==> config.mk <==
export PLATFORM = ihp-sg13g2
export DESIGN_NAME = fx_4b5b_encoder
export DESIGN_NICKNAME = d
export VERILOG_FILES = /design/src/rtl/fx_pcs_pkg.sv /design/src/rtl/fx_4b5b_lut.sv /design/src/rtl/fx_4b5b_encoder.sv
export SDC_FILE = /design/constraint.sdc
export NUM_CORES = 1
export LEC_CHECK = 0
export BUFFER_PORTS_ARGS = -buffer_cell sg13g2_buf_1
export CAP_MARGIN = 10
export CORE_MARGIN = 17
export CORE_UTILIZATION = 29
export CTS_BUF_LIST = sg13g2_buf_8
export DETAILED_ROUTE_END_ITERATION = 12
export PLACE_DENSITY = 0.42
export SYNTH_ARGS = -nofsm -noshare
export SYNTH_HDL_FRONTEND = slang
export SYNTH_SLANG_ARGS = --single-unit
==> constraint.sdc <==
create_clock -name i_clk -period 1.1 [get_ports i_clk]
set_clock_uncertainty 0.1 [all_clocks]
set_input_delay 0.165 -clock i_clk [delete_from_list [all_inputs] [get_ports i_clk]]
set_output_delay 0.165 -clock i_clk [all_outputs]
set_load 0.1 [all_outputs]
==> src/rtl/fx_pcs_pkg.sv <==
// Shared 100BASE-X PCS definitions: code groups, encoder FSM states, 4B/5B data table
// and the NRZI helper used when FX_NRZI_EN is defined.
package fx_pcs_pkg;

  localparam logic [4:0] CG_IDLE = 5'b11111;
  localparam logic [4:0] CG_J    = 5'b11000;
  localparam logic [4:0] CG_K    = 5'b10001;
  localparam logic [4:0] CG_T    = 5'b01101;
  localparam logic [4:0] CG_R    = 5'b00111;
  localparam logic [4:0] CG_H    = 5'b00100;

  typedef enum logic [2:0] {
    ST_IDLE  = 3'd0,
    ST_SSD_K = 3'd1,
    ST_DATA  = 3'd2,
    ST_ESD_T = 3'd3,
    ST_ESD_R = 3'd4,
    ST_GAP   = 3'd5
  } fx_state_e;

  function automatic logic [4:0] data_cg(input logic [3:0] nib);
    logic [4:0] cg;
    case (nib)
      4'h0:    cg = 5'b11110;
      4'h1:    cg = 5'b01001;
      4'h2:    cg = 5'b10100;
      4'h3:    cg = 5'b10101;
      4'h4:    cg = 5'b01010;
      4'h5:    cg = 5'b01011;
      4'h6:    cg = 5'b01110;
      4'h7:    cg = 5'b01111;
      4'h8:    cg = 5'b10010;
      4'h9:    cg = 5'b10011;
      4'hA:    cg = 5'b10110;
      4'hB:    cg = 5'b10111;
      4'hC:    cg = 5'b11010;
      4'hD:    cg = 5'b11011;
      4'hE:    cg = 5'b11100;
      4'hF:    cg = 5'b11101;
      default: cg = CG_IDLE;
    endcase
    return cg;
  endfunction

  // Bit4 leaves first; each output bit is the line level after that bit.
  function automatic logic [4:0] nrzi_encode(input logic [4:0] sym, input logic lvl_in);
    logic [4:0] code;
    logic       lvl;
    lvl = lvl_in;
    for (int i = 4; i >= 0; i--) begin
      lvl     = lvl ^ sym[i];
      code[i] = lvl;
    end
    return code;
  endfunction

endpackage

==> src/rtl/fx_4b5b_lut.sv <==
// Combinational 4B/5B data mapping: MII nibble to 5-bit data code group.
module fx_4b5b_lut
  import fx_pcs_pkg::*;
(
  input  logic [3:0] i_nib,
  output logic [4:0] o_cg
);

  always_comb begin
    o_cg = data_cg(i_nib);
  end

endmodule

==> src/rtl/fx_4b5b_encoder.sv <==
// 100BASE-X PCS transmit encoder: MII nibbles to 4B/5B code groups with J/K, T/R, IDLE
// and minimum IPG enforcement. Define FX_NRZI_EN to add the registered o_nrzi output.
module fx_4b5b_encoder
  import fx_pcs_pkg::*;
#(
  parameter int MIN_IPG = 24,
  parameter int CNT_W   = 8
) (
  input  logic       i_clk,
  input  logic       i_res,
  input  logic       i_mii_tx_en,
  input  logic       i_mii_tx_er,
  input  logic [3:0] i_mii_txd,
  output logic [4:0] o_sym,
  output logic       o_active,
  output logic       o_drop
`ifdef FX_NRZI_EN
  ,
  output logic [4:0] o_nrzi
`endif
);

  localparam logic [CNT_W-1:0] IPG_MIN = CNT_W'(MIN_IPG);

  fx_state_e        r_state;
  logic [CNT_W-1:0] r_ipg;
  logic [4:0]       r_sym;
  logic             r_active;
  logic             r_drop;
  logic [4:0]       w_data;
  logic [4:0]       w_sym_nxt;
  logic             w_ipg_ok;

  fx_4b5b_lut u_lut (
    .i_nib (i_mii_txd),
    .o_cg  (w_data)
  );

  assign w_ipg_ok = (r_ipg >= IPG_MIN);

  always_comb begin
    w_sym_nxt = CG_IDLE;
    case (r_state)
      ST_IDLE:  w_sym_nxt = (i_mii_tx_en && w_ipg_ok) ? CG_J : CG_IDLE;
      ST_SSD_K: w_sym_nxt = CG_K;
      ST_DATA:  w_sym_nxt = !i_mii_tx_en ? CG_T : (i_mii_tx_er ? CG_H : w_data);
      ST_ESD_T: w_sym_nxt = CG_T;
      ST_ESD_R: w_sym_nxt = CG_R;
      ST_GAP:   w_sym_nxt = CG_IDLE;
      default:  w_sym_nxt = CG_IDLE;
    endcase
  end

  // The IPG counter only advances while IDLE is sent from ST_IDLE; a rejected start still counts.
  always_ff @(posedge i_clk) begin
    if (i_res) begin
      r_state  <= ST_IDLE;
      r_ipg    <= IPG_MIN;
      r_sym    <= CG_IDLE;
      r_active <= 1'b0;
      r_drop   <= 1'b0;
    end else begin
      r_sym <= w_sym_nxt;
      case (r_state)
        ST_IDLE: begin
          if (i_mii_tx_en && w_ipg_ok) begin
            r_state  <= ST_SSD_K;
            r_active <= 1'b1;
            r_drop   <= 1'b0;
          end else begin
            r_state  <= i_mii_tx_en ? ST_GAP : ST_IDLE;
            r_active <= 1'b0;
            r_drop   <= i_mii_tx_en;
            if (!w_ipg_ok) begin
              r_ipg <= r_ipg + CNT_W'(1);
            end else begin
              r_ipg <= r_ipg;
            end
          end
        end
        ST_SSD_K: begin
          r_state  <= i_mii_tx_en ? ST_DATA : ST_ESD_T;
          r_active <= 1'b1;
          r_drop   <= 1'b0;
        end
        ST_DATA: begin
          r_state  <= i_mii_tx_en ? ST_DATA : ST_ESD_R;
          r_active <= 1'b1;
          r_drop   <= 1'b0;
        end
        ST_ESD_T: begin
          r_state  <= ST_ESD_R;
          r_active <= 1'b1;
          r_drop   <= 1'b0;
        end
        ST_ESD_R: begin
          r_state  <= ST_IDLE;
          r_ipg    <= '0;
          r_active <= 1'b1;
          r_drop   <= 1'b0;
        end
        ST_GAP: begin
          r_state  <= i_mii_tx_en ? ST_GAP : ST_IDLE;
          r_active <= 1'b0;
          r_drop   <= 1'b0;
        end
        default: begin
          r_state  <= ST_IDLE;
          r_active <= 1'b0;
          r_drop   <= 1'b0;
        end
      endcase
    end
  end

  assign o_sym    = r_sym;
  assign o_active = r_active;
  assign o_drop   = r_drop;

`ifdef FX_NRZI_EN
  logic       r_lvl;
  logic [4:0] r_nrzi;
  logic [4:0] w_nrzi_nxt;

  assign w_nrzi_nxt = nrzi_encode(w_sym_nxt, r_lvl);

  // Encodes the same code group being registered into r_sym, so both stay aligned.
  always_ff @(posedge i_clk) begin
    if (i_res) begin
      r_lvl  <= 1'b0;
      r_nrzi <= 5'b00000;
    end else begin
      r_lvl  <= w_nrzi_nxt[0];
      r_nrzi <= w_nrzi_nxt;
    end
  end

  assign o_nrzi = r_nrzi;
`endif

endmodule

==> flow_summary_export.csv, run 1 <==
group,metric,value,unit
floorplanning,fp.dieArea,12900,µm²
cts,cts-buffers-inserted,5,
yosys,avgSynthCellArea,16.8,µm²
timing,hold_viol,0,
critical_path,reg2reg_depth,5,
timing,whs,0.181,ns
detailed_routing,drc,0,
timing,fin_crit_sh,90.9,%
timing,rsz0062_at_grt,"false",
critical_path,startpoint_type,"flop",
timing,finalSetupViolCount,0,
detailed_routing,first_iter_violations,51,
floorplanning,die_w,113,µm
floorplanning,taps,0,
detailed_routing,ant_nets,0,
worst_hold_path,hold_depth,1,
timing,final.setup.tns,0,ns
cells_and_area,multi_input_area,818,µm²
grt,antenna_found_initial,0,
placement,place.gp.congestion,0.454,
timing,slew_violations,0,
critical_path,arrival,0.93,ns
placement,post-place-ws,0.0565,ns
yosys,ys_seq_elements,18,
detailed_routing,drt-wirelength-per-cell,20.1,µm
grt,grt_pass1_vias,929,
grt,grt_usage,3.62,%
detailed_routing,vias,856,
cells_and_area,area_growth,18.9,%
timing,maxSlewHeadroom,90.8,%
floorplanning,start_util,30.7,%
cells_and_area,finalNonFillerCells,152,
critical_path,crit_path_end_kind,"flop",
placement,io_buffers,14,
run,cap_viol_max_count,0,
worst_hold_path,hold_path.class,"flop to flop",
yosys,yosys.area.top_type,"dfrbpq_1",
placement,dp_cells,145,
yosys,synth_area_leaders,"dfrbpq_1 (48%), buf_8 (5.2%), a21o_1 (4.2%), nand3_1 (4.0%), nand2_1 (3.6%)",
critical_path,cp_max_fo,7,
cts,htreeDepth,2,
cells_and_area,num_antenna_cells,0,
cts,clk_pin_slew,0.03,ns
timing,layout_setup_ws,0.100,ns
yosys,yosys_warnings,1,
detailed_routing,vias_per_cell,5.63,
pwr,ir_drop,0.00734,V
cts,cts_root_buf,"buf_8",
outcome,outcome,"finished clean",
yosys,syn-instance-count,109,
yosys,synth_area,1830,µm²
timing,drv_fanout,0,
floorplanning,rows,20,
timing,layout_min_cycle_time,1.00,ns
cells_and_area,fin_nets,160,
detailed_routing,wl,3060,µm
critical_path,critPathRequiredTime,1.03,ns
timing,max_freq,1000,MHz
floorplanning,die_h,113,µm
pwr,p_leak,243,nW
floorplanning,core,5950,µm²
cts,worstSkewPairLatency,0.14,ns
cts,ctsHoldBuffers,0,
cts,cts_setup_buffers,0,
critical_path,worstSetupPathType,"flop to flop",
grt,grt_overflow_total,0,
yosys,yosys.area.top_type_share,48.2,%
timing,tightest_slew,0.232,ns
yosys,ys_seq_area_share,48.2,%
cts,cts_resized,0,
pwr,power_density,805,nW/µm²
floorplanning,pin_count,15,
detailed_routing,drt-pass1-iter-count,4,
cells_and_area,drive_above_1_share,13.8,%
grt,grt_pass1_wl,5040,µm
cells_and_area,fillCellCount,400,
cts,cts.path.max_buffers,2,
yosys,synth.distinct_cells,26,
cts,tritoncts,"built",
cells_and_area,register_area,882,µm²
placement,dpl.hpwl,2340,µm
cts,cts_sinks,18,
grt,grt_max_degree,9,
[cells by family after synthesis]
kind of cell / after synthesis / synth area share (%)
other: 1 / 0.397
and+or+nand+nor: 53 / 27.3
DFF: 18 / 48.2
buffers and inverters: 10 / 7.04
muxes: 3 / 2.98
AOI/OAI and AO/OA: 24 / 14.1
[final cells by class]
type                            count  area share (%)
Sequential cell                    18            40.5
Multi-Input combinational cell     80            37.6
Timing Repair Buffer               24            8.67
Tie cell                           18            6.00
Clock buffer                        5            5.42
Inverter                            5            1.25
Clock inverter                      2           0.500
[final timing paths]
path         startpoint       end  slack [ns]
max reg2reg  r_state[1]  o_sym[3]        0.10
max          r_state[1]  o_sym[3]        0.10
min            r_ipg[5]  r_ipg[5]        0.18
min reg2reg    r_ipg[5]  r_ipg[5]        0.18
[cell usage after synthesis, drive strengths merged]
library cell and count:
a22oi 1, and4 2, nor4 1, inv 5, nand2b 3, or4 1
o21ai 7, nand3 8, nand3b 1, or3 2, nor2b 2, nand2 9
nor3 5, tiehi 1, dfrbpq 18, nand4 3, buf 5, or2 4
mux2 3, nor2 6, and2 6, a21oi 10, a21o 6
[where the power goes]
group,internal (mW),switching (mW)
sequential,0.920,0.0206
combinational,0.0866,0.195
clock,0.340,0.188
[routing by layer]
| metal | GRT usage (%) | vias up | routed length, µm |
|---|---|---|---|
| Metal1 | - | 461 | - |
| Metal2 | 7.88 | 384 | 1550 |
| Metal3 | 6.56 | 11 | 1460 |
| Metal4 | 0.188 | 0 | 52 |
| Metal5 | 0 | - | 0 |
[critical path: stages (launching register included)]
cell      delay [ns]
dfrbpq_1        0.25
buf_2           0.13
nand2b_1        0.10
nor3_1          0.10
a21o_1          0.13
a21o_1          0.07
[cells in the final DEF (no fill, tap or decap), types with 2 or more instances in the layout]
master / instances
a21oi_2: 3
or2_1: 4
nor2b_1: 2
buf_1: 16
or3_2: 2
nor2_2: 2
o21ai_1: 7
inv_1: 7
buf_2: 8
buf_8: 5
nand4_1: 3
mux2_1: 3
and4_1: 2
dfrbpq_1: 18
nand2_1: 9
and2_1: 6
a21oi_1: 7
nand2b_1: 3
nor2_1: 4
nor3_1: 4
tiehi: 18
nand3_1: 8
a21o_1: 6
[state kept, by name (all words and copies together), names as in the netlist]
register	flops
o_sym	5
o_drop	1
o_active	1
r_ipg	8
r_state	3
[per-stage QoR]
step | util (%) | power, mW | area, µm²
after detailed placement | 34.2 | 1.23 | 2040
after CTS | 36.4 | 1.76 | 2170
final | 36.6 | 1.75 | 2180
after floorplan | - | 1.18 | 1950
after global routing | 36.6 | 1.82 | 2180
after global placement | 34.2 | 1.23 | 2040
Power figures use the tool's default switching activity.
==> run 2, diff against run 1 <==
--- a/config.mk
+++ b/config.mk
@@ -7,11 +7,11 @@
 export LEC_CHECK = 0
 export BUFFER_PORTS_ARGS = -buffer_cell sg13g2_buf_1
 export CAP_MARGIN = 10
-export CORE_MARGIN = 17
-export CORE_UTILIZATION = 29
+export CORE_AREA = 17 17 80 83
 export CTS_BUF_LIST = sg13g2_buf_8
 export DETAILED_ROUTE_END_ITERATION = 12
-export PLACE_DENSITY = 0.42
+export DIE_AREA = 0 0 97 100
+export PLACE_DENSITY = 0.64
 export SYNTH_ARGS = -nofsm -noshare
 export SYNTH_HDL_FRONTEND = slang
 export SYNTH_SLANG_ARGS = --single-unit
==> run 2 against run 1 <==
Maximum frequency down 1.9%. Largest power group unchanged. Combinational power about the same. First-iteration DRC count fell by 33%. Cell count fell by 0.66%. Global-route usage increased by 0.89 points. Critical endpoint is now o_sym[1]. Design area shrank 0.75%. Hold slack got worse by 0.049 ns. Sequential share of layout area is 0.31 points higher.
==> flow_summary_export.csv, run 2 (same netlist as run 1, synthesis figures left out) <==
group,metric,value,unit
outcome,outcome,"finished clean",
detailed_routing,drc,0,
placement,dpl.hpwl,2220,µm
timing,drv_fanout,0,
floorplanning,core,3770,µm²
grt,grt_usage,4.51,%
cells_and_area,fin_nets,159,
cells_and_area,multi_input_area,811,µm²
timing,tightest_slew,0.228,ns
detailed_routing,vias,823,
cells_and_area,largest_reg_flops,8,
critical_path,crit_path_end_kind,"flop",
cts,ctsHoldBuffers,0,
timing,final.setup.tns,0,ns
timing,fin_crit_sh,92.6,%
floorplanning,start_util,48.5,%
worst_hold_path,hold_path.class,"primary input to flop",
cells_and_area,num_antenna_cells,0,
run,cap_viol_max_count,0,
cells_and_area,final_cell_mix,"dfrbpq_1 (18), tiehi (18), buf_1 (16)",
critical_path,arrival,0.94,ns
timing,whs,0.132,ns
grt,grt_pass1_wl,4590,µm
pwr,p_sw_share,22.5,%
cts,cts_root_buf,"buf_8",
detailed_routing,wl,2850,µm
detailed_routing,first_iter_violations,34,
pwr,p_comb_share,16.2,%
grt,antenna_found_initial,0,
cts,cts_setup_buffers,0,
cts,htreeDepth,2,
cells_and_area,area_growth,18.1,%
cts,worstSkewPairLatency,0.14,ns
grt,grt_overflow_total,0,
timing,max_freq,981,MHz
cts,tritoncts,"built",
cells_and_area,fillCellCount,216,
critical_path,critPathRequiredTime,1.02,ns
detailed_routing,drt-pass1-iter-count,4,
detailed_routing,ant_nets,0,
pwr,power_density,803,nW/µm²
pwr,power.internal,1.34,mW
timing,rsz0062_at_grt,"false",
critical_path,worstSetupPathType,"flop to flop",
detailed_routing,vias_per_cell,5.45,
cts,cts_resized,0,
grt,grt_pass1_vias,830,
pwr,power.switching,390,µW
floorplanning,rows,16,
critical_path,cp_max_fo,6,
pwr,ir_drop,0.00633,V
placement,place.gp.congestion,0.455,
pwr,p_clk_share,29.7,%
pwr,p_leak,110,nW
cells_and_area,regMostFlops,"r_ipg",
floorplanning,pin_count,15,
timing,hold_viol,0,
floorplanning,die_h,100,µm
floorplanning,fp.dieArea,9700,µm²
timing,slew_violations,0,
timing,maxSlewHeadroom,90.9,%
cts,clk_pin_slew,0.02,ns
grt,grt_max_degree,8,
placement,io_buffers,14,
floorplanning,taps,0,
timing,finalSetupViolCount,0,
cells_and_area,register_area,882,µm²
cts,cts-buffers-inserted,5,
pwr,seqPwrFrac,54.1,%
cts,cts.path.max_buffers,2,
floorplanning,die_w,97,µm
detailed_routing,drt-wirelength-per-cell,18.9,µm
cts,cts_sinks,18,
critical_path,startpoint_type,"flop",
cells_and_area,drive_above_1_share,12.6,%
timing,layout_min_cycle_time,1.02,ns
-- run 2: power groups by stage --
| stage | sequential, mW | combinational (mW) | clock, mW |
|---|---|---|---|
| final | 0.937 | 0.282 | 0.515 |
| after global routing | 0.941 | 0.307 | 0.556 |
| after CTS | 0.937 | 0.283 | 0.527 |
| after detailed placement | 0.944 | 0.280 | 0 |
| after global placement | 0.943 | 0.279 | 0 |
| after floorplan | 1.03 | 0.149 | 0 |
-- run 2: per-stage QoR --
stage	cell area [µm²]	utilization, %	total power [mW]	worst slack [ns]	cells
after floorplan	1950	-	1.18	0.153	126
after global placement	2030	53.8	1.22	0.0665	144
after detailed placement	2030	53.8	1.22	0.0972	144
after CTS	2160	57.2	1.75	0.0964	151
after global routing	2160	57.2	1.80	0.0270	151
final	2160	57.2	1.73	0.0810	151
-- run 2: per-layer routing --
layer   part of all wire, %  wire length, µm  track usage (%)  up-vias
Metal5                    0                0                0        -
Metal4                 0.49               14                0        0
Metal3                   43             1240             7.18        4
Metal2                   56             1600             11.5      361
Metal1                    -                -                -      458
-- run 2: final cells by class --
class | instances | share of cell area (%)
repair buffers | 23 | 8.32
flip-flops and latches | 18 | 40.8
tie cells | 18 | 6.05
clock buffers | 5 | 5.46
inverters | 5 | 1.26
clock inverters | 2 | 0.504
multi-input cells | 80 | 37.6
-- run 2: path summary, 6_finish.rpt --
kind	from	to	slack (ns)	cells after the start
hold reg to reg	r_ipg[5]	r_ipg[5]	0.18	1
hold / removal	i_res	r_ipg[4]	0.13	2
setup reg to reg	r_state[1]	o_sym[1]	0.08	5
setup / recovery	r_state[1]	o_sym[1]	0.08	5
-- run 2: critical path, cell delays in order, from the launching register on --
cell and delay (ns):
dfrbpq_1 0.22, buf_1 0.16, nand2b_1 0.11, nor3_1 0.15, nand3_1 0.10, nand3_1 0.06
==> run 3, diff against run 2 <==
--- a/config.mk
+++ b/config.mk
@@ -5,13 +5,13 @@
 export SDC_FILE = /design/constraint.sdc
 export NUM_CORES = 1
 export LEC_CHECK = 0
-export BUFFER_PORTS_ARGS = -buffer_cell sg13g2_buf_1
 export CAP_MARGIN = 10
 export CORE_AREA = 17 17 80 83
 export CTS_BUF_LIST = sg13g2_buf_8
 export DETAILED_ROUTE_END_ITERATION = 12
 export DIE_AREA = 0 0 97 100
-export PLACE_DENSITY = 0.64
+export DONT_BUFFER_PORTS = 1
+export PLACE_DENSITY = 0.6
 export SYNTH_ARGS = -nofsm -noshare
 export SYNTH_HDL_FRONTEND = slang
 export SYNTH_SLANG_ARGS = --single-unit
==> run 3 against run 2 <==
Die area unchanged. Hold slack worse by 0.11 ns. Non-clock buffer count is 10 lower. Sequential power barely moved.
==> flow_summary_export.csv, run 3 (same netlist as run 1, synthesis figures left out) <==
group,metric,value,unit
timing,layout_min_cycle_time,1.01,ns
timing,hold_viol,0,
critical_path,cp_max_fo,6,
cts,worstSkewPairLatency,0.14,ns
pwr,power.internal,1.34,mW
timing,fin_crit_sh,91.8,%
placement,post-place-ws,0.0984,ns
floorplanning,taps,0,
critical_path,arrival,0.93,ns
timing,whs,0.0220,ns
timing,layout_setup_ws,0.0897,ns
critical_path,crit_buf_inv,1,
cts,htreeDepth,2,
cts,cts_setup_buffers,0,
detailed_routing,drt-pass1-iter-count,4,
timing,drv_fanout,0,
pwr,seqPwrFrac,54.7,%
detailed_routing,wl,2700,µm
detailed_routing,vias_per_cell,5.65,
grt,grt_overflow_total,0,
critical_path,cp_top_family,"simple AND/OR/NAND/NOR gates",
detailed_routing,first_iter_violations,43,
placement,place.gp.congestion,0.451,
floorplanning,pin_count,15,
cts,cts_root_buf,"buf_8",
pwr,p_clk_share,30.1,%
timing,tightest_slew,0.216,ns
pwr,p_sw_share,21.9,%
cts,cts_sinks,18,
grt,grt_max_degree,11,
timing,maxSlewHeadroom,91.4,%
critical_path,path_cells,"buf_1, nand2b_1, nor3_1, a21o_1, a21o_1",
placement,dpl.hpwl,2030,µm
floorplanning,rows,16,
critical_path,cp_slowest_cell,"dfrbpq_1",
critical_path,critPathRequiredTime,1.02,ns
grt,grt_pass1_wl,4470,µm
detailed_routing,drc,0,
timing,rsz0062_at_grt,"false",
floorplanning,die_h,100,µm
cells_and_area,regMostFlops,"r_ipg",
cts,cts.path.max_buffers,2,
cells_and_area,largest_reg_flops,8,
grt,antenna_found_initial,0,
detailed_routing,drt-wirelength-per-cell,19.2,µm
grt,grt_pass1_vias,819,
outcome,outcome,"finished clean",
detailed_routing,vias,796,
pwr,p_comb_share,15.2,%
floorplanning,die_w,97,µm
pwr,ir_drop,0.00800,V
critical_path,crit_path_end_kind,"flop",
run,cap_viol_max_count,0,
cells_and_area,final_cell_mix,"dfrbpq_1 (18), tiehi (18), nand2_1 (9)",
pwr,power_density,816,nW/µm²
cells_and_area,final_util,55.7,%
cells_and_area,area_growth,15.0,%
cells_and_area,fin_nets,149,
worst_hold_path,hold_path.class,"primary input to flop",
timing,slew_violations,0,
floorplanning,fp.dieArea,9700,µm²
detailed_routing,ant_nets,0,
cts,clk_pin_slew,0.03,ns
critical_path,startpoint_type,"flop",
critical_path,worstSetupPathType,"flop to flop",
pwr,power.switching,376,µW
cells_and_area,drive_above_1_share,14.2,%
pwr,p_leak,111,nW
cells_and_area,num_antenna_cells,0,
placement,io_buffers,0,
floorplanning,start_util,48.5,%
grt,grt_usage,4.33,%
cts,tritoncts,"built",
cells_and_area,fillCellCount,227,
floorplanning,core,3770,µm²
timing,finalSetupViolCount,0,
timing,max_freq,990,MHz
critical_path,slowest_delay,0.22,ns
timing,final.setup.tns,0,ns
cts,cts-buffers-inserted,5,
critical_path,crit_top_cell,"a21o_1",
run 3: power groups by stage:
stage               combinational, mW  clock (mW)  sequential, mW
finish                          0.261       0.516           0.938
global route                    0.285       0.548           0.942
CTS                             0.262       0.525           0.938
detailed placement              0.257           0           0.945
global placement                0.258           0           0.944
floorplan                       0.149           0            1.03
run 3: worst register-to-register path, stage delays in order (launching register included):
cell      delay (ns)
dfrbpq_1        0.22
buf_1           0.15
nand2b_1        0.13
nor3_1          0.10
a21o_1          0.12
a21o_1          0.07
run 3: final timing paths:
kind	startpoint	to	slack [ns]	cells past startpoint
worst max-delay path	r_state[1]	o_sym[3]	0.09	5
worst min-delay path	i_mii_tx_en	o_drop	0.02	1
worst max register to register	r_state[1]	o_sym[3]	0.09	5
worst min register to register	r_ipg[6]	r_ipg[6]	0.18	1
run 3: layout make-up:
type,instances,area (µm²),share of cell area [%]
multi-input combinational,80,818,38.9
tie,18,131,6.21
inverter,5,27.2,1.29
timing repair buffer,13,116,5.52
clock buffer,5,118,5.61
sequential,18,882,41.9
clock inverter,2,10.9,0.518
run 3: metrics by stage:
stage / instance area [µm²] / power, mW / cells
after detailed placement: 1950 / 1.20 / 133
after CTS: 2100 / 1.72 / 141
after floorplan: 1950 / 1.18 / 126
after global placement: 1950 / 1.20 / 133
after global routing: 2100 / 1.77 / 141
final: 2100 / 1.72 / 141
run 3: what timing repair did:
item | in CTS | in global routing
setup endpoints to repair | 0 | 1
gates resized for setup | 0 | 1
hold endpoints to repair | 5 | 0
hold buffers | 1 | 0
run 3: routing by layer:
metal	global-route usage (%)	up-vias	routed length (µm)
Metal1	-	439	-
Metal2	10.6	351	1470
Metal3	7.22	6	1210
Metal4	0	0	26
Metal5	0	-	0
